This design was run with a modified .lib file in place of the original IHP SG13G2 PDK's. Gate delays, capacitances and power were changed (see the excerpt below), so these are not the results of the original IHP SG13G2. The PDK's .lef, .gds and wire RC files are unchanged.

===== src/rtl/dmx8_32bits_regs_pkg.sv =====
// Purpose: shared sizes and helpers for the 8-entry holding-register bank and its read mux.
// Latency: n/a (declarations only).
// Backpressure: n/a (declarations only).
package dmx8_32bits_regs_pkg;

  // Bank geometry, shared with the 8:1 read-mux side of the operand path.
  localparam int NREG   = 8;
  localparam int REG_AW = 3;
  localparam int WORD_W = 32;

  // Where the write destination comes from on a given cycle.
  typedef enum logic {
    SRC_ADDR = 1'b0,  // explicit waddr
    SRC_PTR  = 1'b1   // burst pointer
  } wr_src_e;

  // Destination index for a write, given the current source selection.
  function automatic logic [REG_AW-1:0] pick_dest(
    input wr_src_e           src,
    input logic [REG_AW-1:0] ptr,
    input logic [REG_AW-1:0] addr
  );
    return (src == SRC_PTR) ? ptr : addr;
  endfunction

  // Burst pointer advance; relies on natural 3-bit wrap (7 -> 0).
  function automatic logic [REG_AW-1:0] ptr_inc(input logic [REG_AW-1:0] ptr);
    return ptr + 1'b1;
  endfunction

endpackage


===== src/rtl/dmx8_32bits_regs_dec.sv =====
// Purpose: 3-bit select plus enable to 8-bit one-hot write-enable decoder.
// Latency: combinational, zero cycles.
// Backpressure: none; all-zero output when enable is low.
module dec3to8_en
  import dmx8_32bits_regs_pkg::*;
(
  input  logic [REG_AW-1:0] sel,
  input  logic              en,
  output logic [NREG-1:0]   onehot
);

  // Exactly one bit set when enabled, none otherwise.
  always_comb begin
    onehot = '0;
    if (en) begin
      onehot[sel] = 1'b1;
    end
  end

endmodule


===== src/rtl/dmx8_32bits_regs.sv =====
// Purpose: 1-to-8 write demux into eight holding registers with valid tracking and burst pointer.
// Latency: written word and its valid flag appear one cycle after the sampling edge.
// Backpressure: none; every write is accepted, including when full (overwrite), clr discards writes.
module dmx8_32bits_regs
  import dmx8_32bits_regs_pkg::*;
#(
  parameter int WIDTH = WORD_W
) (
  input  logic              clk,
  input  logic              reset_n,
  input  logic              we,
  input  logic              auto,
  input  logic [REG_AW-1:0] waddr,
  input  logic [WIDTH-1:0]  wdata,
  input  logic              clr,
  output logic [WIDTH-1:0]  q0,
  output logic [WIDTH-1:0]  q1,
  output logic [WIDTH-1:0]  q2,
  output logic [WIDTH-1:0]  q3,
  output logic [WIDTH-1:0]  q4,
  output logic [WIDTH-1:0]  q5,
  output logic [WIDTH-1:0]  q6,
  output logic [WIDTH-1:0]  q7,
  output logic [NREG-1:0]   valid,
  output logic [REG_AW-1:0] wptr,
  output logic              full
);

  wr_src_e           src;
  logic [REG_AW-1:0] dest;
  logic              wr_en;
  logic [NREG-1:0]   wr_onehot;
  logic [NREG-1:0]   valid_nxt;
  logic [WIDTH-1:0]  regs [NREG];

  // clr wins over we: a colliding write neither stores data nor moves the pointer.
  assign src   = auto ? SRC_PTR : SRC_ADDR;
  assign dest  = pick_dest(src, wptr, waddr);
  assign wr_en = we & ~clr;

  dec3to8_en u_dec (
    .sel    (dest),
    .en     (wr_en),
    .onehot (wr_onehot)
  );

  // Valid flags accumulate per written register; rewrites leave them set.
  assign valid_nxt = clr ? '0 : (valid | wr_onehot);

  // Holding registers: only the decoded destination loads, clr leaves data intact.
  always_ff @(posedge clk or negedge reset_n) begin
    if (!reset_n) begin
      for (int i = 0; i < NREG; i++) begin
        regs[i] <= '0;
      end
    end else begin
      for (int i = 0; i < NREG; i++) begin
        if (wr_onehot[i]) begin
          regs[i] <= wdata;
        end
      end
    end
  end

  // Valid flags and full flag; full is a flop so it carries no combinational path to the outputs.
  always_ff @(posedge clk or negedge reset_n) begin
    if (!reset_n) begin
      valid <= '0;
      full  <= 1'b0;
    end else begin
      valid <= valid_nxt;
      full  <= &valid_nxt;
    end
  end

  // Burst pointer: advances only on accepted auto-mode writes, cleared by clr.
  always_ff @(posedge clk or negedge reset_n) begin
    if (!reset_n) begin
      wptr <= '0;
    end else if (clr) begin
      wptr <= '0;
    end else if (wr_en && (src == SRC_PTR)) begin
      wptr <= ptr_inc(wptr);
    end
  end

  assign q0 = regs[0];
  assign q1 = regs[1];
  assign q2 = regs[2];
  assign q3 = regs[3];
  assign q4 = regs[4];
  assign q5 = regs[5];
  assign q6 = regs[6];
  assign q7 = regs[7];

endmodule


===== config.mk =====
export PLATFORM = ihp-sg13g2
export DESIGN_NAME = dmx8_32bits_regs
export DESIGN_NICKNAME = d
export VERILOG_FILES = /design/src/rtl/dmx8_32bits_regs_pkg.sv /design/src/rtl/dmx8_32bits_regs_dec.sv /design/src/rtl/dmx8_32bits_regs.sv
export SDC_FILE = /design/constraint.sdc
export NUM_CORES = 1
export LEC_CHECK = 0
export BUFFER_PORTS_ARGS = -buffer_cell sg13g2_buf_2
export CAP_MARGIN = 20
export CORE_MARGIN = 17
export CORE_UTILIZATION = 32
export CTS_CLUSTER_DIAMETER = 30
export CTS_CLUSTER_SIZE = 6
export DETAILED_ROUTE_END_ITERATION = 8
export HOLD_SLACK_MARGIN = 0.1
export LIB_FILES = /design/modified/sg13g2_stdcell_typ_1p20V_25C.lib
export PLACE_DENSITY = 0.64
export SLEW_MARGIN = 20
export SYNTH_ARGS = -nofsm -noshare
export SYNTH_HDL_FRONTEND = slang
export SYNTH_SLANG_ARGS = --single-unit

===== constraint.sdc =====
create_clock -name clk -period 1.1 [get_ports clk]
set_clock_uncertainty 0.15 [all_clocks]
set_input_delay 0.055 -clock clk [delete_from_list [all_inputs] [get_ports clk]]
set_output_delay 0.055 -clock clk [all_outputs]
set_load 0.01 [all_outputs]

===== ihp-sg13g2_excerpts/config.mk =====
# From ihp-sg13g2/config.mk (excerpt)
# A value set with ?= is a default, which the design's own settings replace.
export DONT_USE_CELLS += \
sg13g2_lgcp_1 \
sg13g2_sighold \
sg13g2_slgcp_1 \
sg13g2_dfrbp_2
export MIN_ROUTING_LAYER    ?= Metal2
export MAX_ROUTING_LAYER    ?= Metal5

===== ihp-sg13g2_excerpts/tech.lef =====
# From ihp-sg13g2/lef/sg13g2_tech.lef (excerpt)
LAYER Metal1
  TYPE ROUTING ;
  DIRECTION HORIZONTAL ;
  PITCH 0.42 ;
  WIDTH 0.16 ;
END Metal1
LAYER Metal2
  TYPE ROUTING ;
  DIRECTION VERTICAL ;
  PITCH 0.48 ;
  WIDTH 0.20 ;
END Metal2
LAYER Metal3
  TYPE ROUTING ;
  DIRECTION HORIZONTAL ;
  PITCH 0.42 ;
  WIDTH 0.20 ;
END Metal3
LAYER Metal4
  TYPE ROUTING ;
  DIRECTION VERTICAL ;
  PITCH 0.48 ;
  WIDTH 0.20 ;
END Metal4
LAYER Metal5
  TYPE ROUTING ;
  DIRECTION HORIZONTAL ;
  PITCH 0.42 ;
  WIDTH 0.20 ;
END Metal5
# From ihp-sg13g2/lef/sg13g2_stdcell.lef (excerpt)
SITE CoreSite
  CLASS CORE ;
  SIZE 0.48 BY 3.78 ;
END CoreSite

===== ihp-sg13g2_excerpts/setRC.tcl =====
# From ihp-sg13g2/setRC.tcl (excerpt)
# kohm/um and pF/um, for estimates until the routed wires are extracted.
set_layer_rc -layer Metal2 -resistance 2.53519E-03 -capacitance 1.69121E-04
set_layer_rc -layer Metal3 -resistance 1.54329E-03 -capacitance 1.82832E-04
set_layer_rc -layer Metal4 -resistance 6.31424E-04 -capacitance 1.66454E-04
set_layer_rc -layer Metal5 -resistance 6.84051E-04 -capacitance 8.57431E-05
set_wire_rc -signal -resistance 2.07259E-03 -capacitance 1.73072E-04
set_wire_rc -clock -resistance 2.48603E-03 -capacitance 1.44812E-04

===== ihp-sg13g2_excerpts/modified/cells.lib =====
/* modified .lib: these are not the original PDK's values */
/* Excerpt of the modified library that the flow read. It holds, for a selection of cell families,
   the type with the most total area after synthesis (run 1). It also covers part of the worst setup
   path after synthesis (run 1). Some of that path's arcs have their delay table, with only the
   index points near the path's slews and loads. The other tables are samples, cut to their first
   index points. Other cells, attributes and tables are omitted. */
/* /design/modified/sg13g2_stdcell_typ_1p20V_25C.lib (modified) */
library (sg13g2_stdcell_typ_1p20V_25C) {
  delay_model : table_lookup;
  capacitive_load_unit (1,pf);
  leakage_power_unit : "1pW";
  time_unit : "1ns";
  voltage_unit : "1V";
  nom_voltage : 1.2;
  power_lut_template (POWER_7x7ds1) {
    variable_1 : input_transition_time;
    variable_2 : total_output_net_capacitance;
  }
  lu_table_template (TIMING_DELAY_7x7ds1) {
    variable_1 : input_net_transition;
    variable_2 : total_output_net_capacitance;
  }
  power_lut_template (passive_POWER_7x1ds1) {
    variable_1 : input_transition_time;
  }
  cell (sg13g2_a21oi_1) {
    area : 9.072;
    cell_leakage_power : 190.032;
    pin (Y) {
      direction : "output";
      function : "!((A1*A2)+B1)";
      timing () {
        related_pin : "A1";
        timing_sense : negative_unate;
        timing_type : combinational;
        cell_rise (TIMING_DELAY_7x7ds1) {
          index_1 ("0.0186, 0.0966, 0.174");
          index_2 ("0.001, 0.0234, 0.039");
          values ( \
            "0.03659, 0.139388, 0.209614", \
            "0.0566653, 0.164706, 0.235263", \
            "0.0676545, 0.185993, 0.257447" \
          );
        }
      }
    }
    pin (A1) {
      direction : "input";
      capacitance : 0.00235086;
    }
    pin (A2) {
      direction : "input";
      capacitance : 0.0023786;
    }
    pin (B1) {
      direction : "input";
      capacitance : 0.00224507;
    }
  }
  cell (sg13g2_and4_1) {
    area : 14.5152;
    cell_leakage_power : 151.909;
    pin (X) {
      direction : "output";
      function : "(A*B*C*D)";
      timing () {
        related_pin : "A";
        timing_sense : positive_unate;
        timing_type : combinational;
        cell_rise (TIMING_DELAY_7x7ds1) {
          index_1 ("0.0186, 0.0966");
          index_2 ("0.001, 0.0234");
          values ( \
            "0.0830616, 0.143555", \
            "0.105018, 0.166011" \
          );
        }
      }
    }
    pin (A) {
      direction : "input";
      capacitance : 0.00222758;
    }
    pin (B) {
      direction : "input";
      capacitance : 0.00234604;
    }
    pin (C) {
      direction : "input";
      capacitance : 0.00234172;
    }
    pin (D) {
      direction : "input";
      capacitance : 0.0023492;
    }
  }
  cell (sg13g2_buf_4) {
    area : 14.5152;
    pin (X) {
      direction : "output";
      function : "A";
      timing () {
        related_pin : "A";
        timing_sense : positive_unate;
        timing_type : combinational;
        cell_fall (TIMING_DELAY_7x7ds1) {
          index_1 ("0.0186, 0.0966, 0.174");
          index_2 ("0.001, 0.0936, 0.156");
          values ( \
            "0.0736846, 0.149442, 0.19123", \
            "0.117817, 0.194765, 0.236737", \
            "0.14694, 0.226349, 0.268284" \
          );
        }
      }
    }
    pin (A) {
      direction : "input";
      capacitance : 0.00273959;
    }
  }
  cell (sg13g2_buf_8) {
    area : 23.5872;
    cell_leakage_power : 831.228;
    pin (X) {
      direction : "output";
      function : "A";
      timing () {
        related_pin : "A";
        timing_sense : positive_unate;
        timing_type : combinational;
        cell_fall (TIMING_DELAY_7x7ds1) {
          index_1 ("0.0186, 0.0966");
          index_2 ("0.001, 0.1872");
          values ( \
            "0.0743881, 0.151729", \
            "0.118234, 0.197002" \
          );
        }
      }
      internal_power () {
        related_pin : "A";
        rise_power (POWER_7x7ds1) {
          index_1 ("0.0186, 0.0966");
          index_2 ("0.001, 0.1872");
          values ( \
            "0.0250961, 0.0279663", \
            "0.0246017, 0.0265878" \
          );
        }
      }
    }
    pin (A) {
      direction : "input";
      capacitance : 0.00633868;
    }
  }
  cell (sg13g2_dfrbpq_1) {
    area : 48.9888;
    cell_leakage_power : 484.99;
    pin (Q) {
      direction : "output";
      function : "IQ";
      timing () {
        related_pin : "CLK";
        timing_sense : non_unate;
        timing_type : rising_edge;
        cell_rise (TIMING_DELAY_7x7ds1) {
          index_1 ("0.0186, 0.0966, 0.174");
          index_2 ("0.001, 0.0234");
          values ( \
            "0.153186, 0.217125", \
            "0.190005, 0.254508", \
            "0.215161, 0.279545" \
          );
        }
      }
    }
    pin (CLK) {
      direction : "input";
      capacitance : 0.00254811;
      internal_power () {
        rise_power (passive_POWER_7x1ds1) {
          index_1 ("0.0186, 0.0966");
          values ( \
            "0.00751182, 0.00724914" \
          );
        }
      }
    }
    pin (D) {
      direction : "input";
      capacitance : 0.00130605;
    }
    pin (RESET_B) {
      direction : "input";
      capacitance : 0.00467973;
    }
    ff (IQ,IQN) {
      clear : "RESET_B'";
      clocked_on : "CLK";
      next_state : "D";
    }
  }
  cell (sg13g2_inv_1) {
    area : 5.4432;
    cell_leakage_power : 76.2339;
    pin (Y) {
      direction : "output";
      function : "!(A)";
      timing () {
        related_pin : "A";
        timing_sense : negative_unate;
        timing_type : combinational;
        cell_rise (TIMING_DELAY_7x7ds1) {
          index_1 ("0.0186, 0.0966, 0.174");
          index_2 ("0.001, 0.0234, 0.039");
          values ( \
            "0.0187139, 0.0772562, 0.116605", \
            "0.0362484, 0.115915, 0.156831", \
            "0.045008, 0.146537, 0.192226" \
          );
        }
      }
    }
    pin (A) {
      direction : "input";
      capacitance : 0.00249468;
    }
  }
  cell (sg13g2_mux2_1) {
    area : 18.144;
    cell_leakage_power : 221.705;
    pin (X) {
      direction : "output";
      function : "(!S*A0)+(S*A1)";
      internal_power () {
        related_pin : "S";
        rise_power (POWER_7x7ds1) {
          index_1 ("0.0186, 0.0966");
          index_2 ("0.001, 0.0234");
          values ( \
            "0.00753372, 0.00784962", \
            "0.00745791, 0.00775779" \
          );
        }
      }
    }
    pin (A0) {
      direction : "input";
      capacitance : 0.00244688;
    }
    pin (A1) {
      direction : "input";
      capacitance : 0.00253846;
    }
    pin (S) {
      direction : "input";
      capacitance : 0.00444427;
    }
  }
  cell (sg13g2_mux2_2) {
    area : 19.9584;
    pin (X) {
      direction : "output";
      function : "(!S*A0)+(S*A1)";
      timing () {
        related_pin : "A1";
        timing_sense : positive_unate;
        timing_type : combinational;
        cell_rise (TIMING_DELAY_7x7ds1) {
          index_1 ("0.0966, 0.174");
          index_2 ("0.001, 0.0468, 0.078");
          values ( \
            "0.0964184, 0.16407, 0.199512", \
            "0.117053, 0.187066, 0.222622" \
          );
        }
      }
    }
    pin (A0) {
      direction : "input";
      capacitance : 0.00243943;
    }
    pin (A1) {
      direction : "input";
      capacitance : 0.00253024;
    }
    pin (S) {
      direction : "input";
      capacitance : 0.00443712;
    }
  }
  cell (sg13g2_nand2_1) {
    area : 7.2576;
    cell_leakage_power : 93.4324;
    pin (Y) {
      direction : "output";
      function : "!(A*B)";
      timing () {
        related_pin : "B";
        timing_sense : negative_unate;
        timing_type : combinational;
        cell_fall (TIMING_DELAY_7x7ds1) {
          index_1 ("0.0186, 0.0966");
          index_2 ("0.001, 0.0234, 0.039");
          values ( \
            "0.0273475, 0.0999765, 0.14965", \
            "0.0465616, 0.128747, 0.179032" \
          );
        }
      }
    }
    pin (A) {
      direction : "input";
      capacitance : 0.00225103;
    }
    pin (B) {
      direction : "input";
      capacitance : 0.00232293;
    }
  }
  cell (sg13g2_nor2_1) {
    area : 7.2576;
    cell_leakage_power : 115.264;
    pin (Y) {
      direction : "output";
      function : "!(A+B)";
    }
    pin (A) {
      direction : "input";
      capacitance : 0.00301027;
    }
    pin (B) {
      direction : "input";
      capacitance : 0.00288987;
    }
  }
  cell (sg13g2_nor2b_2) {
    area : 12.7008;
    pin (Y) {
      direction : "output";
      function : "!(A+!B_N)";
      timing () {
        related_pin : "B_N";
        timing_sense : positive_unate;
        timing_type : combinational;
        cell_rise (TIMING_DELAY_7x7ds1) {
          index_1 ("0.0186, 0.0966");
          index_2 ("0.001, 0.0468, 0.078");
          values ( \
            "0.105267, 0.286736, 0.407065", \
            "0.156223, 0.33785, 0.458561" \
          );
        }
      }
    }
    pin (A) {
      direction : "input";
      capacitance : 0.00561493;
    }
    pin (B_N) {
      direction : "input";
      capacitance : 0.00265367;
    }
  }
  cell (sg13g2_o21ai_1) {
    area : 9.072;
    cell_leakage_power : 120.308;
    pin (Y) {
      direction : "output";
      function : "!((A1+A2)*B1)";
      timing () {
        related_pin : "A1";
        timing_sense : negative_unate;
        timing_type : combinational;
        cell_rise (TIMING_DELAY_7x7ds1) {
          index_1 ("0.0186, 0.0966");
          index_2 ("0.001, 0.0234");
          values ( \
            "0.0768677, 0.257171", \
            "0.109651, 0.294437" \
          );
        }
      }
    }
    pin (A1) {
      direction : "input";
      capacitance : 0.00249495;
    }
    pin (A2) {
      direction : "input";
      capacitance : 0.00247204;
    }
    pin (B1) {
      direction : "input";
      capacitance : 0.00237513;
    }
  }
  cell (sg13g2_or2_1) {
    area : 9.072;
    cell_leakage_power : 148.215;
    pin (X) {
      direction : "output";
      function : "(A+B)";
      timing () {
        related_pin : "A";
        timing_sense : positive_unate;
        timing_type : combinational;
        cell_rise (TIMING_DELAY_7x7ds1) {
          index_1 ("0.0186, 0.0966");
          index_2 ("0.001, 0.0234, 0.039");
          values ( \
            "0.065949, 0.143139, 0.193956", \
            "0.109431, 0.187233, 0.238111" \
          );
        }
      }
    }
    pin (A) {
      direction : "input";
      capacitance : 0.00170344;
    }
    pin (B) {
      direction : "input";
      capacitance : 0.00158501;
    }
  }
  cell (sg13g2_xor2_1) {
    area : 14.5152;
    cell_leakage_power : 279.074;
    pin (X) {
      direction : "output";
      function : "(A^B)";
      timing () {
        related_pin : "A";
        timing_sense : non_unate;
        timing_type : combinational;
        cell_rise (TIMING_DELAY_7x7ds1) {
          index_1 ("0.0186, 0.0966");
          index_2 ("0.001, 0.0234");
          values ( \
            "0.0675351, 0.219267", \
            "0.100441, 0.257332" \
          );
        }
      }
    }
    pin (A) {
      direction : "input";
      capacitance : 0.00545801;
    }
    pin (B) {
      direction : "input";
      capacitance : 0.00487883;
    }
  }
}

(results with the modified .lib)
[Yosys cells after proc, flatten, opt, wreduce, memory -nomap -nowiden]
Cells that the tools add are included.
Operators by class
  $add $sub $neg: 1
  multiply operators: 0
  div/mod/pow operators: 0
  order comparisons: 2
  equality and inequality tests: 0
  shift operators: 0
  muxes and demuxes: 8
  bitwise logic cells: 3
  reduce and logical (&&, ||, !) cells: 4
Operator list (count)
  $mux W8: 2
  $mux W3: 3
  $or A8 B8 Y8: 1
  $reduce_and A8 Y1: 1
  $lt A3 B4 Y1 const B: 1
  $add A3 B1 Y3 const B: 1
  $demux W1 S3: 1
  $ge A3 B1 Y1 const B: 1
  $logic_and A1 B1 Y1: 2
  $mux W1: 2
  $reduce_bool A2 Y1: 1
  $and A1 B1 Y1: 1
  $not A1 Y1: 1
Word-level totals
  register bits after elaboration: 268
  bits in latches: 0
  RAM bits: 0
  bits in read-only memories: 0
  input port bits: 40
  memories: 0

[Longest topological paths before layout]
Gate-level depths: netlist (run 1).
  word-level depth: 10
  depth in mapped cells: 7
  depth with buffers taken out: 5

[Modules after synthesis]
Synthesis (run 1) repeated with hierarchy kept, for this count alone.
Second synthesis, totals
  cell total of the unflattened synthesis: 635
  area, all modules: 19022.2 sq um
Modules (own cells, without submodules)
  dmx8_32bits_regs: times used 1, cells each 622, area each 18902.4 sq um, sequential area each 13129.0 sq um
  dec3to8_en: times used 1, cells each 13, area each 119.8 sq um, sequential area each 0.0 sq um

[Worst setup path after synthesis (run 1)]
OpenSTA, ideal clock, no wires.
  path type: register to register
  start point: register wptr[0]
  end point: register regs (netlist bit q7[10])
  library setup time: 0.114 ns
  arrival: 0.842 ns
  required time: 0.836 ns
  setup slack: -0.006 ns
  stages on the path, launching flop included: 7
  buffers on the path: 2
  clock period less this slack: 1.106 ns
  cells stage by stage: dfrbpq_1 mux2_2 nor2b_2 nand2_1 buf_4 buf_8 mux2_1
On the way
  word-level cells in the longest chain between the ends: 6
  elaborated cells between the ends (all ways): 7
  those cells by class: order compare (2); mux (4); reduce/logical (1)
RTL lines
  start: declaration: line dmx8_32bits_regs.sv:25  | output logic [REG_AW-1:0] wptr,
  start signal: assignment: line dmx8_32bits_regs.sv:83  | wptr <= ptr_inc(wptr);
  $mux W3 (*): line dmx8_32bits_regs_pkg.sv:23  | return (src == SRC_PTR) ? ptr : addr;
  $lt A3 B4 Y1 (implied by the code) / $ge A3 B1 Y1 (equally long branches): line dmx8_32bits_regs_dec.sv:16  | onehot[sel] = 1'b1;
  $logic_and A1 B1 Y1 (implied by the code): line dmx8_32bits_regs_dec.sv:16
  $mux W1 (implied by the code): line dmx8_32bits_regs_dec.sv:16
  $demux W1 S3 (*): line dmx8_32bits_regs_dec.sv:16
  $mux W8 (*): line dmx8_32bits_regs_dec.sv:15  | if (en) begin
  end signal: indexed assignment: line dmx8_32bits_regs.sv:59  | regs[i] <= wdata;
  end: declaration: line dmx8_32bits_regs.sv:34  | logic [WIDTH-1:0] regs [NREG];
Mark *: on every way between the ends. The rest lies on a longest branch, timed or not.
A chain may end at the register's enable or synchronous reset.

[Final worst setup path (run 1)]
  start point: register wptr[0]
  end point: register regs (netlist bit q3[6])
The elaborated chain is that of the path after synthesis.

[Use of the excerpt's cells after synthesis (run 1)]
Instances and area
  dfrbpq_1: count 268, area of all instances 13129.0 sq um
  mux2_1: count 253, area of all instances 4590.4 sq um
  buf_8: count 18, area of all instances 424.6 sq um
  buf_4: count 6, area of all instances 87.1 sq um
  mux2_2: count 4, area of all instances 79.8 sq um
  a21oi_1: count 7, area of all instances 63.5 sq um
  nand2_1: count 8, area of all instances 58.1 sq um
  inv_1: count 8, area of all instances 43.5 sq um
  xor2_1: count 3, area of all instances 43.5 sq um
  nor2_1: count 4, area of all instances 29.0 sq um
  o21ai_1: count 3, area of all instances 27.2 sq um
  and4_1: count 1, area of all instances 14.5 sq um
  nor2b_2: count 1, area of all instances 12.7 sq um
  or2_1: count 1, area of all instances 9.1 sq um
  types not in the excerpt (12): count 61, area of all instances 843.5 sq um
  total: count 646, area of all instances 19455.7 sq um

[Cell delays on the worst setup path before layout (run 1)]
OpenSTA, ideal clock, no wires.
Launch
  path type: register to register
  launch clock arrival: 0.0000 ns
Arcs
  dfrbpq_1: timing arc CLK -> Q, edges rise -> rise, input transition 0.0000 ns, fanout 5, load 0.0229 pF, arc delay 0.2069 ns
  mux2_2: timing arc A1 -> X, edges rise -> rise, input transition 0.0993 ns, fanout 2, load 0.0084 pF, arc delay 0.1081 ns
  nor2b_2: timing arc B_N -> Y, edges rise -> rise, input transition 0.0334 ns, fanout 4, load 0.0114 pF, arc delay 0.1562 ns
  nand2_1: timing arc B -> Y, edges rise -> fall, input transition 0.0952 ns, fanout 1, load 0.0026 pF, arc delay 0.0522 ns
  buf_4: timing arc A -> X, edges fall -> fall, input transition 0.0332 ns, fanout 7, load 0.0342 pF, arc delay 0.1092 ns
  buf_8: timing arc A -> X, edges fall -> fall, input transition 0.0482 ns, fanout 10, load 0.0440 pF, arc delay 0.1091 ns
  mux2_1: timing arc S -> X, edges fall -> rise, input transition 0.0387 ns, fanout 1, load 0.0013 pF, arc delay 0.1000 ns
End of the path
  arrival: 0.8416 ns
  required time: 0.8361 ns
  setup slack: -0.0055 ns

(results with the modified .lib)
==> flow_metrics.tcl, run 1 <==
set metrics [dict create \
    grt-ovfl-total 0 \
    dr.pass1.iters 4 \
    cts_sinks 268 \
    grt_max_degree 17 \
    drc 0 \
    p_int_uw 22000 \
    ys.flop_type "dfrbpq_1" \
    io_pins 308 \
    yosys.area.top_type "dfrbpq_1" \
    drv_cap 0 \
    max_slew_margin_pct 89.3 \
    gp_congestion 0.519 \
    p_leak_uw 2.11 \
    ys_seq_elements 268 \
    clock_power_share_pct 45.9 \
    syn_nets 686 \
    finalCritPeriodShare_pct 116 \
    yosysWarnings 1 \
    postPlaceCellArea_um2 22400 \
    post_synth_num_cell_types 26 \
    status "finished, violations left" \
    clk_pin_slew_ns 0.02 \
    cp-end-kind "flip-flop" \
    nets 1255 \
    maxClockFrequency_mhz 785 \
    violations "negative hold slack, max-fanout violations, negative setup slack" \
    clockBufferDepth 3 \
    drv_fanout 1 \
    avgSynthCellArea_um2 30.1 \
    portBuffers 307 \
    synthesis.area_um2 19500 \
    antenna_found_initial 0 \
    critPathBufInv 3 \
    worst_hold_path_type "input pin to flip-flop" \
    numCtsBuffers 91 \
    start_kind "flip-flop" \
    cp_slowest_stage_delay_ns 0.20 \
    wl_per_cell_um 38.8 \
    p_total_uw 28700 \
    crit_arrival_ns 1.44 \
    yosysMostFrequentCell "dfrbpq_1" \
    cts_tree "done" \
    cp_common_cell "buf_8" \
    antenna_left 0 \
    worst-path-stages 7 \
    power.density_nw_per_um2 928 \
    worst_pin_slew_ns 0.268 \
    worstPathRequired_ns 1.27 \
    switching_power_uw 6680 \
    place_hpwl_um 35700 \
    die-area_um2 78700 \
    hold_viol_final 6 \
    antenna_cells 0 \
    path_cells "mux2_2 -> nor2b_2 -> nand2_2 -> buf_8 -> buf_2 -> buf_8 -> mux2_1" \
    coreArea_um2 59600 \
    critPathTopFamily "buffers and inverters" \
    root_buffer "buf_8" \
    crit_type "flip-flop to flip-flop" \
    yosys-top-cells-area "dfrbpq_1 (67%), mux2_1 (24%), buf_8 (2.2%)" \
    grt_use_total_pct 7.82 \
    grt_pass1_wl_um 67800 \
    syn_inst 646 \
    p_seq_share_pct 41.1 \
    via_per_inst 5.70 \
    start_util_pct 32.7 \
    swShare_pct 23.3 \
    setup_viol 256 \
    grt_pass1_vias 7898 \
    peakVddDrop_mv 12.4 \
    routed_wl_um 49400 \
    synth_common_cells "dfrbpq_1 (268), mux2_1 (253), buf_1 (34)" \
    power_frac_comb_pct 13.1 \
    whs_path_depth 6 \
    ff2ff_path_depth 7 \
    die_h_um 281 \
    yosysSeqAreaShare_pct 67.5 \
    fin_ws_ns -0.173 \
    cts-htree-levels 4 \
    period_minus_slack_ns 1.27 \
    hold_ws_ns -0.0739 \
    timing.setup.tns_ns -13.77 \
    drt-initial-drc-count 279 \
    netlist.area_leader.share_pct 67.5 \
    cp_max_fo 7 \
    critPathSlowestCell "nor2b_2" \
    taps 0 \
    route.vias.total 7257 \
    rows 64 \
    fin_util_pct 51.9 \
    slew_viol_final 0 \
    rsz0062_at_grt "yes" \
    clk_latency_ns 0.42 \
    area_growth_pct 59.0 \
    drive_gt1_share_pct 49.3 \
    place_ws_ns -0.264 \
    die_w_um 281 \
    final_cell_area_um2 30900 \
]
==> final timing paths <==
kind | start | to | slack (ns)
worst min register to register | valid[3]$_DFF_PN0_ | valid[3]$_DFF_PN0_ | 0.13
min in group asynchronous | reset_n | q7[16]$_DFFE_PN0P_ | 0.15
worst max register to register | wptr[0]$_DFFE_PN0P_ | q3[6]$_DFFE_PN0P_ | -0.17
worst min-delay path | we | valid[6]$_DFF_PN0_ | -0.07
max in group asynchronous | reset_n | q4[13]$_DFFE_PN0P_ | 0
worst max-delay path | wptr[0]$_DFFE_PN0P_ | q3[6]$_DFFE_PN0P_ | -0.17
==> area by class of cell <==
class / instances / area [um2]
Clock buffer: 114 / 4620
Inverter: 8 / 43.5
Multi-Input combinational cell: 302 / 5150
Fill cell: 2904 / 28600
Timing Repair Buffer: 544 / 7630
Clock inverter: 37 / 323
Sequential cell: 268 / 13200
==> registers in the layout, summed over array words and instances, names as in the netlist <==
| register | flops |
|---|---|
| q3 | 32 |
| q1 | 32 |
| valid | 8 |
| q6 | 32 |
| q0 | 32 |
| full | 1 |
| q2 | 32 |
| q4 | 32 |
| q5 | 32 |
| q7 | 32 |
| wptr | 3 |
==> power by group through the flow <==
stage | Clock [uW] | Sequential [uW] | Combinational, uW
floorplan | 0 | 12000 | 1070
global placement | 0 | 11800 | 3350
detailed placement | 0 | 11800 | 3400
CTS | 13200 | 11800 | 3560
global route | 13700 | 12000 | 4040
finish | 13200 | 11800 | 3750
==> worst reg2reg max path, delay by kind of cell (launching register included) <==
family                 cells  stage delay, ns
buffers and inverters      3            0.34
muxes                      2            0.18
and+or+nand+nor            2            0.32
DFF                        1            0.18
==> cell families after synthesis <==
kind of cell,after synthesis,synth area share [%]
DFF,268,67.5
xor gates and xnor gates,3,0.224
AOI/OAI and AO/OA,15,0.755
buffers and inverters,76,6.27
and+or+nand+nor,27,1.27
muxes,257,24.0
==> cell usage in the layout, fill, tap and decap left out <==
cell,Yosys,routed
a21o_1,1,1
nor2_2,1,1
a22oi_1,4,4
buf_1,34,57
mux2_2,4,4
dfrbpq_2,0,22
nor2_1,4,4
nand4_1,1,1
dfrbpq_1,268,246
o21ai_1,3,3
inv_2,0,22
a21oi_1,7,4
buf_16,9,137
nor2b_2,1,1
a21oi_2,0,3
nand3b_1,2,2
inv_4,0,15
inv_1,8,8
buf_2,1,330
nand2b_1,3,3
buf_8,18,66
nor3_1,1,1
nand2_1,8,2
xor2_1,3,3
mux2_1,253,253
and4_1,1,1
nand3_1,2,2
or2_1,1,1
buf_4,6,18
dlygate4sd3_1,0,50
nand2_2,2,8
==> repair_timing <==
action                                 in CTS  in global routing
gates resized for setup                   174                105
pin swaps                                   2                  9
setup endpoints to repair                 251                276
cloned                                      0                  0
setup buffers                              17                 20
endpoints found under the hold margin     286                239
hold buffers                               42                 10
==> stage by stage <==
stage                     std cells  hold WS, ns
final                          1273      -0.0739
after global placement         1045        0.116
after floorplan                 646    0.0000681
after CTS                      1253      -0.0923
after global routing           1273      -0.0699
after detailed placement       1045        0.122
==> metal layers <==
layer	up-vias	wire, um	track usage (%)
Metal1	3679	-	-
Metal2	3505	27400	19.4
Metal3	73	21500	12.6
Metal4	0	459	0
Metal5	-	0	0
Note: power is estimated with default switching activity, not from simulation.
==> inputs of run 2 (changes only) <==
--- a/config.mk
+++ b/config.mk
@@ -7,6 +7,7 @@
 export LEC_CHECK = 0
 export BUFFER_PORTS_ARGS = -buffer_cell sg13g2_buf_2
 export CAP_MARGIN = 20
+export CORE_ASPECT_RATIO = 0.75
 export CORE_MARGIN = 17
 export CORE_UTILIZATION = 32
 export CTS_CLUSTER_DIAMETER = 30
@@ -15,6 +16,7 @@
 export HOLD_SLACK_MARGIN = 0.1
 export LIB_FILES = /design/modified/sg13g2_stdcell_typ_1p20V_25C.lib
 export PLACE_DENSITY = 0.64
+export SKIP_LAST_GASP = 1
 export SLEW_MARGIN = 20
 export SYNTH_ARGS = -nofsm -noshare
 export SYNTH_HDL_FRONTEND = slang
(results with the modified .lib)
==> run 2 against run 1 <==
The flow finishes with violations (max-fanout violations, negative setup slack). Critical path depth increased by 2. Register-to-register slack about the same. Combinational power decreased by 6.9%. Fmax fell by 1.2%. Worst setup slack got worse by 0.016 ns. Die area up 0.22%. Final cell count down 2.6%. First-iteration DRC count increased by 13%. Global-route usage barely moved. Non-clock buffer count is 27 lower. Sequential share of layout area increased by 1.4 points. Core utilization down 1.3 points.
==> flow_metrics.tcl, run 2 (synthesis gave the netlist of run 1 again) <==
set metrics [dict create \
    place_hpwl_um 35600 \
    p_seq_share_pct 41.5 \
    hp-start "waddr[1]" \
    worst_hold_path_type "input pin to flip-flop" \
    cp-end-kind "flip-flop" \
    place_ws_ns -0.432 \
    portBuffers 307 \
    die_w_um 319 \
    rows 55 \
    status "finished, violations left" \
    hold_viol_final 0 \
    nets 1224 \
    grt_pass1_wl_um 68500 \
    worstPathRequired_ns 1.18 \
    slew_viol_final 0 \
    grt_max_degree 17 \
    route.vias.total 7020 \
    worst_pin_slew_ns 0.263 \
    grt-ovfl-total 0 \
    swShare_pct 23.3 \
    start_util_pct 32.9 \
    critPathTopFamily "buffers and inverters" \
    r2r_slack_ns -0.17 \
    layout_commonest_cell "buf_2" \
    cts_sinks 268 \
    postPlaceCellArea_um2 22300 \
    whs_path_depth 5 \
    max_slew_margin_pct 89.5 \
    power.density_nw_per_um2 950 \
    antenna_found_initial 0 \
    cts_hold_buffers 40 \
    clock_power_share_pct 46.2 \
    final_cell_area_um2 29900 \
    fillers 2988 \
    antenna_cells 0 \
    cp_slowest_stage_delay_ns 0.47 \
    drive_gt1_share_pct 47.0 \
    hold_ws_ns 0.0738 \
    drv_fanout 1 \
    crit_type "input pin to flip-flop" \
    switching_power_uw 6630 \
    fin_util_pct 50.6 \
    fin_cells 1240 \
    final_cell_mix "buf_2 (343), dfrbpq_1 (265), mux2_1 (253), buf_16 (134), buf_1 (61)" \
    die-area_um2 78900 \
    grt_use_total_pct 7.85 \
    clk_latency_ns 0.34 \
    wl_per_cell_um 39.1 \
    crit_arrival_ns 1.37 \
    taps 0 \
    critPathBufInv 4 \
    drc 0 \
    critPathSlowestCell "dlygate4sd3_1" \
    fin_ws_ns -0.189 \
    root_buffer "buf_16" \
    setup_viol 261 \
    start_kind "input pin" \
    power_frac_comb_pct 12.3 \
    grt_pass1_vias 8011 \
    p_int_uw 21800 \
    p_leak_uw 2.10 \
    drv_cap 0 \
    io_pins 308 \
    reg2reg_to "full$_DFF_PN0_" \
    finalCritPeriodShare_pct 117 \
    r2r_start "wptr[0]$_DFFE_PN0P_" \
    antenna_left 0 \
    peakVddDrop_mv 12.6 \
    coreArea_um2 59100 \
    rsz0062_at_grt "yes" \
    dr.pass1.iters 6 \
    routed_wl_um 48400 \
    path_cells "buf_2 -> dlygate4sd3_1 -> nand2b_1 -> nor2b_2 -> nand2_2 -> buf_8 -> buf_16 -> a22oi_1 -> and4_1" \
    die_h_um 248 \
    drt-initial-drc-count 315 \
    cts_tree "done" \
    period_minus_slack_ns 1.29 \
    cts-htree-levels 4 \
    numCtsBuffers 87 \
    clockBufferDepth 3 \
    violations "max-fanout violations, negative setup slack" \
    gp_congestion 0.591 \
    area_growth_pct 53.7 \
    clk_pin_slew_ns 0.02 \
    cp_max_fo 4 \
    maxClockFrequency_mhz 776 \
    ff2ff_path_depth 8 \
    dp.cells 1032 \
    holdPathEnd "valid[5]$_DFF_PN0_" \
    via_per_inst 5.66 \
]
-- run 2: cell type report --
class,count,area [um2],area share (%)
flip-flops and latches,268,13100,43.9
clock inverters,35,305,1.02
multi-input cells,302,5150,17.2
inverters,8,43.5,0.146
repair buffers,517,6680,22.3
clock buffers,110,4590,15.3
-- run 2: timing repair --
action | 4_1_cts | 5_1_grt
endpoints found under the hold margin | 277 | 11
pin swaps | 7 | 12
setup buffers | 14 | 14
setup endpoints to repair | 251 | 273
gates resized for setup | 131 | 73
-- run 2: stage by stage --
stage,TNS (ns),total power [uW]
2_1_floorplan,0,13100
3_3_place_gp,-45.57,15100
3_5_place_dp,-51.60,15200
4_1_cts,-13.00,28500
5_1_grt,-38.87,29500
6_report,-24.97,28400
-- run 2: power by group through the flow --
stage | logic, uW | registers, uW | clock network, uW
finish | 3490 | 11800 | 13100
CTS | 3490 | 11800 | 13200
global route | 3770 | 12000 | 13700
global placement | 3310 | 11800 | 0
floorplan | 1070 | 12000 | 0
detailed placement | 3380 | 11800 | 0
-- run 2: worst reg2reg max path, stage by stage (launching register included) --
cell and delay [ns]:
dfrbpq_2 0.17, mux2_2 0.11, buf_8 0.09, nor2_2 0.14, nand2_2 0.08, buf_8 0.12, buf_1 0.10, a22oi_1 0.09
and4_1 0.11
-- run 2: worst max path at each step --
stage | from | to | slack [ns] | cells past startpoint
4_1_cts | wptr[1]$_DFFE_PN0P_ | q3[8]$_DFFE_PN0P_ | -0.11 | 7
6_report | we | full$_DFF_PN0_ | -0.19 | 9
3_3_place_gp | auto | q5[0]$_DFFE_PN0P_ | -0.40 | 7
2_1_floorplan | wptr[2]$_DFFE_PN0P_ | q1[10]$_DFFE_PN0P_ | 0.005 | 7
3_5_place_dp | auto | q5[0]$_DFFE_PN0P_ | -0.43 | 7
5_1_grt | wptr[1]$_DFFE_PN0P_ | full$_DFF_PN0_ | -0.24 | 8
-- run 2: layer usage --
layer   wire length, um  global-route usage [%]  vias to the layer above
Metal4              356                       0                        0
Metal3            24000                    14.3                       55
Metal5                0                       0                        -
Metal2            24100                    17.3                     3363
Metal1                -                       -                     3602
==> inputs of run 3 (changes only) <==
--- a/config.mk
+++ b/config.mk
@@ -15,7 +15,7 @@
 export DETAILED_ROUTE_END_ITERATION = 8
 export HOLD_SLACK_MARGIN = 0.1
 export LIB_FILES = /design/modified/sg13g2_stdcell_typ_1p20V_25C.lib
-export PLACE_DENSITY = 0.64
+export PLACE_DENSITY_LB_ADDON = 0.25
 export SKIP_LAST_GASP = 1
 export SLEW_MARGIN = 20
 export SYNTH_ARGS = -nofsm -noshare
(results with the modified .lib)
==> run 3 against run 2 <==
The flow still finishes with violations (max-fanout violations, negative setup slack). Core utilization increased by 0.88 points. Combinational power about the same. Via count decreased by 0.28%. Power increased by 0.46%. Non-clock buffer count increased by 20. Sequential power about the same. Largest cell class unchanged. Largest power group unchanged.
==> flow_metrics.tcl, run 3 (synthesis gave the netlist of run 1 again) <==
set metrics [dict create \
    maxClockFrequency_mhz 850 \
    rsz0062_at_grt "yes" \
    die_h_um 248 \
    routed_wl_um 48000 \
    rows 55 \
    dr.pass1.iters 4 \
    grt_use_total_pct 7.86 \
    place_ws_ns -0.290 \
    gp_congestion 0.585 \
    drive_gt1_share_pct 46.7 \
    layout_commonest_cell "buf_2" \
    worst_pin_slew_ns 0.252 \
    io_pins 308 \
    whs_path_depth 6 \
    fillers 2994 \
    peakVddDrop_mv 18.3 \
    final_cell_area_um2 30400 \
    portBuffers 307 \
    start_util_pct 32.9 \
    drv_fanout 1 \
    ff2ff_path_depth 6 \
    cp-end-kind "flip-flop" \
    antenna_left 0 \
    grt_pass1_vias 8071 \
    drc 0 \
    area_growth_pct 56.4 \
    antenna_cells 0 \
    power.density_nw_per_um2 938 \
    final_cell_mix "buf_2 (343), dfrbpq_1 (267), mux2_1 (253), buf_16 (140), buf_1 (72)" \
    grt_most_used_layer "Metal2" \
    status "finished, violations left" \
    worstPathRequired_ns 1.18 \
    drv_cap 0 \
    grt_pass1_wl_um 69000 \
    cts_hold_buffers 40 \
    numCtsBuffers 86 \
    hold_viol_final 0 \
    period_minus_slack_ns 1.18 \
    route.vias.total 7000 \
    grtUsagemetal4_pct 0 \
    root_buffer "buf_16" \
    die-area_um2 78900 \
    finalCritPeriodShare_pct 107 \
    grt_max_degree 17 \
    die_w_um 319 \
    postPlaceCellArea_um2 22500 \
    grtUsagemetal3_pct 13.5 \
    nets 1243 \
    coreArea_um2 59100 \
    metal2_usage_pct 18.4 \
    setup_viol 245 \
    clk_pin_slew_ns 0.02 \
    cp_max_fo 5 \
    drt-initial-drc-count 255 \
    via_per_inst 5.55 \
    antenna_found_initial 0 \
    violations "max-fanout violations, negative setup slack" \
    clockBufferDepth 3 \
    max_slew_margin_pct 89.9 \
    crit_arrival_ns 1.26 \
    start_kind "flip-flop" \
    fin_util_pct 51.5 \
    cts_tree "done" \
    clk_latency_ns 0.34 \
    p_leak_uw 2.07 \
    slew_viol_final 0 \
    cts_sinks 268 \
    fin_ws_ns -0.0770 \
    wl_per_cell_um 38.0 \
    cts-htree-levels 4 \
    taps 0 \
    worst_hold_path_type "input pin to flip-flop" \
    grt-ovfl-total 0 \
    place_hpwl_um 36300 \
    crit_type "flip-flop to flip-flop" \
]
run 3: area by class of cell:
type	instances	area (um2)	share of cell area, %
flip-flops and latches	268	13100	43.2
clock buffers	116	4680	15.4
clock inverters	31	290	0.954
repair buffers	537	7130	23.4
inverters	8	43.5	0.143
multi-input cells	302	5140	16.9
run 3: worst max-delay path: stages (launching register included):
cell      delay [ns]
dfrbpq_2        0.17
mux2_2          0.08
nor2b_2         0.18
nand2_1         0.10
buf_8           0.13
buf_2           0.13
mux2_1          0.11
run 3: path summary, 6_finish.rpt:
check	from	to	slack, ns
max in group asynchronous	reset_n	q3[22]$_DFFE_PN0P_	0.17
worst min register to register	valid[6]$_DFF_PN0_	valid[6]$_DFF_PN0_	0.13
worst max-delay path	wptr[0]$_DFFE_PN0P_	q7[30]$_DFFE_PN0P_	-0.08
min in group asynchronous	reset_n	q1[15]$_DFFE_PN0P_	0.14
worst max register to register	wptr[0]$_DFFE_PN0P_	q7[30]$_DFFE_PN0P_	-0.08
worst min-delay path	we	valid[7]$_DFF_PN0_	0.03
run 3: layer usage:
layer | wire length, um | part of all wire, %
Metal5 | 0 | 0
Metal4 | 178 | 0.37
Metal3 | 22500 | 47
Metal2 | 25300 | 53
run 3: repair_timing:
item | 4_1_cts | 5_1_grt
endpoints found under the hold margin | 282 | 10
setup buffers | 9 | 4
pin swaps | 7 | 1
setup endpoints to repair | 257 | 264
gates resized for setup | 178 | 40
run 3: report_power, final:
group	switching (uW)	total [uW]	internal [uW]
Sequential	811	11700	10900
Combinational	1740	3520	1790
Clock	4030	13300	9260
run 3: per-stage QoR:
| stage | instances | TNS [ns] | hold slack [ns] | power, uW |
|---|---|---|---|---|
| after floorplan | 646 | 0 | 0.0000681 | 13100 |
| after global placement | 1065 | -42.08 | 0.118 | 15200 |
| after detailed placement | 1065 | -45.27 | 0.120 | 15200 |
| after CTS | 1261 | -18.48 | 0.00423 | 28700 |
| after global routing | 1262 | -29.15 | -0.00506 | 29600 |
| final | 1262 | -9.18 | 0.0340 | 28500 |
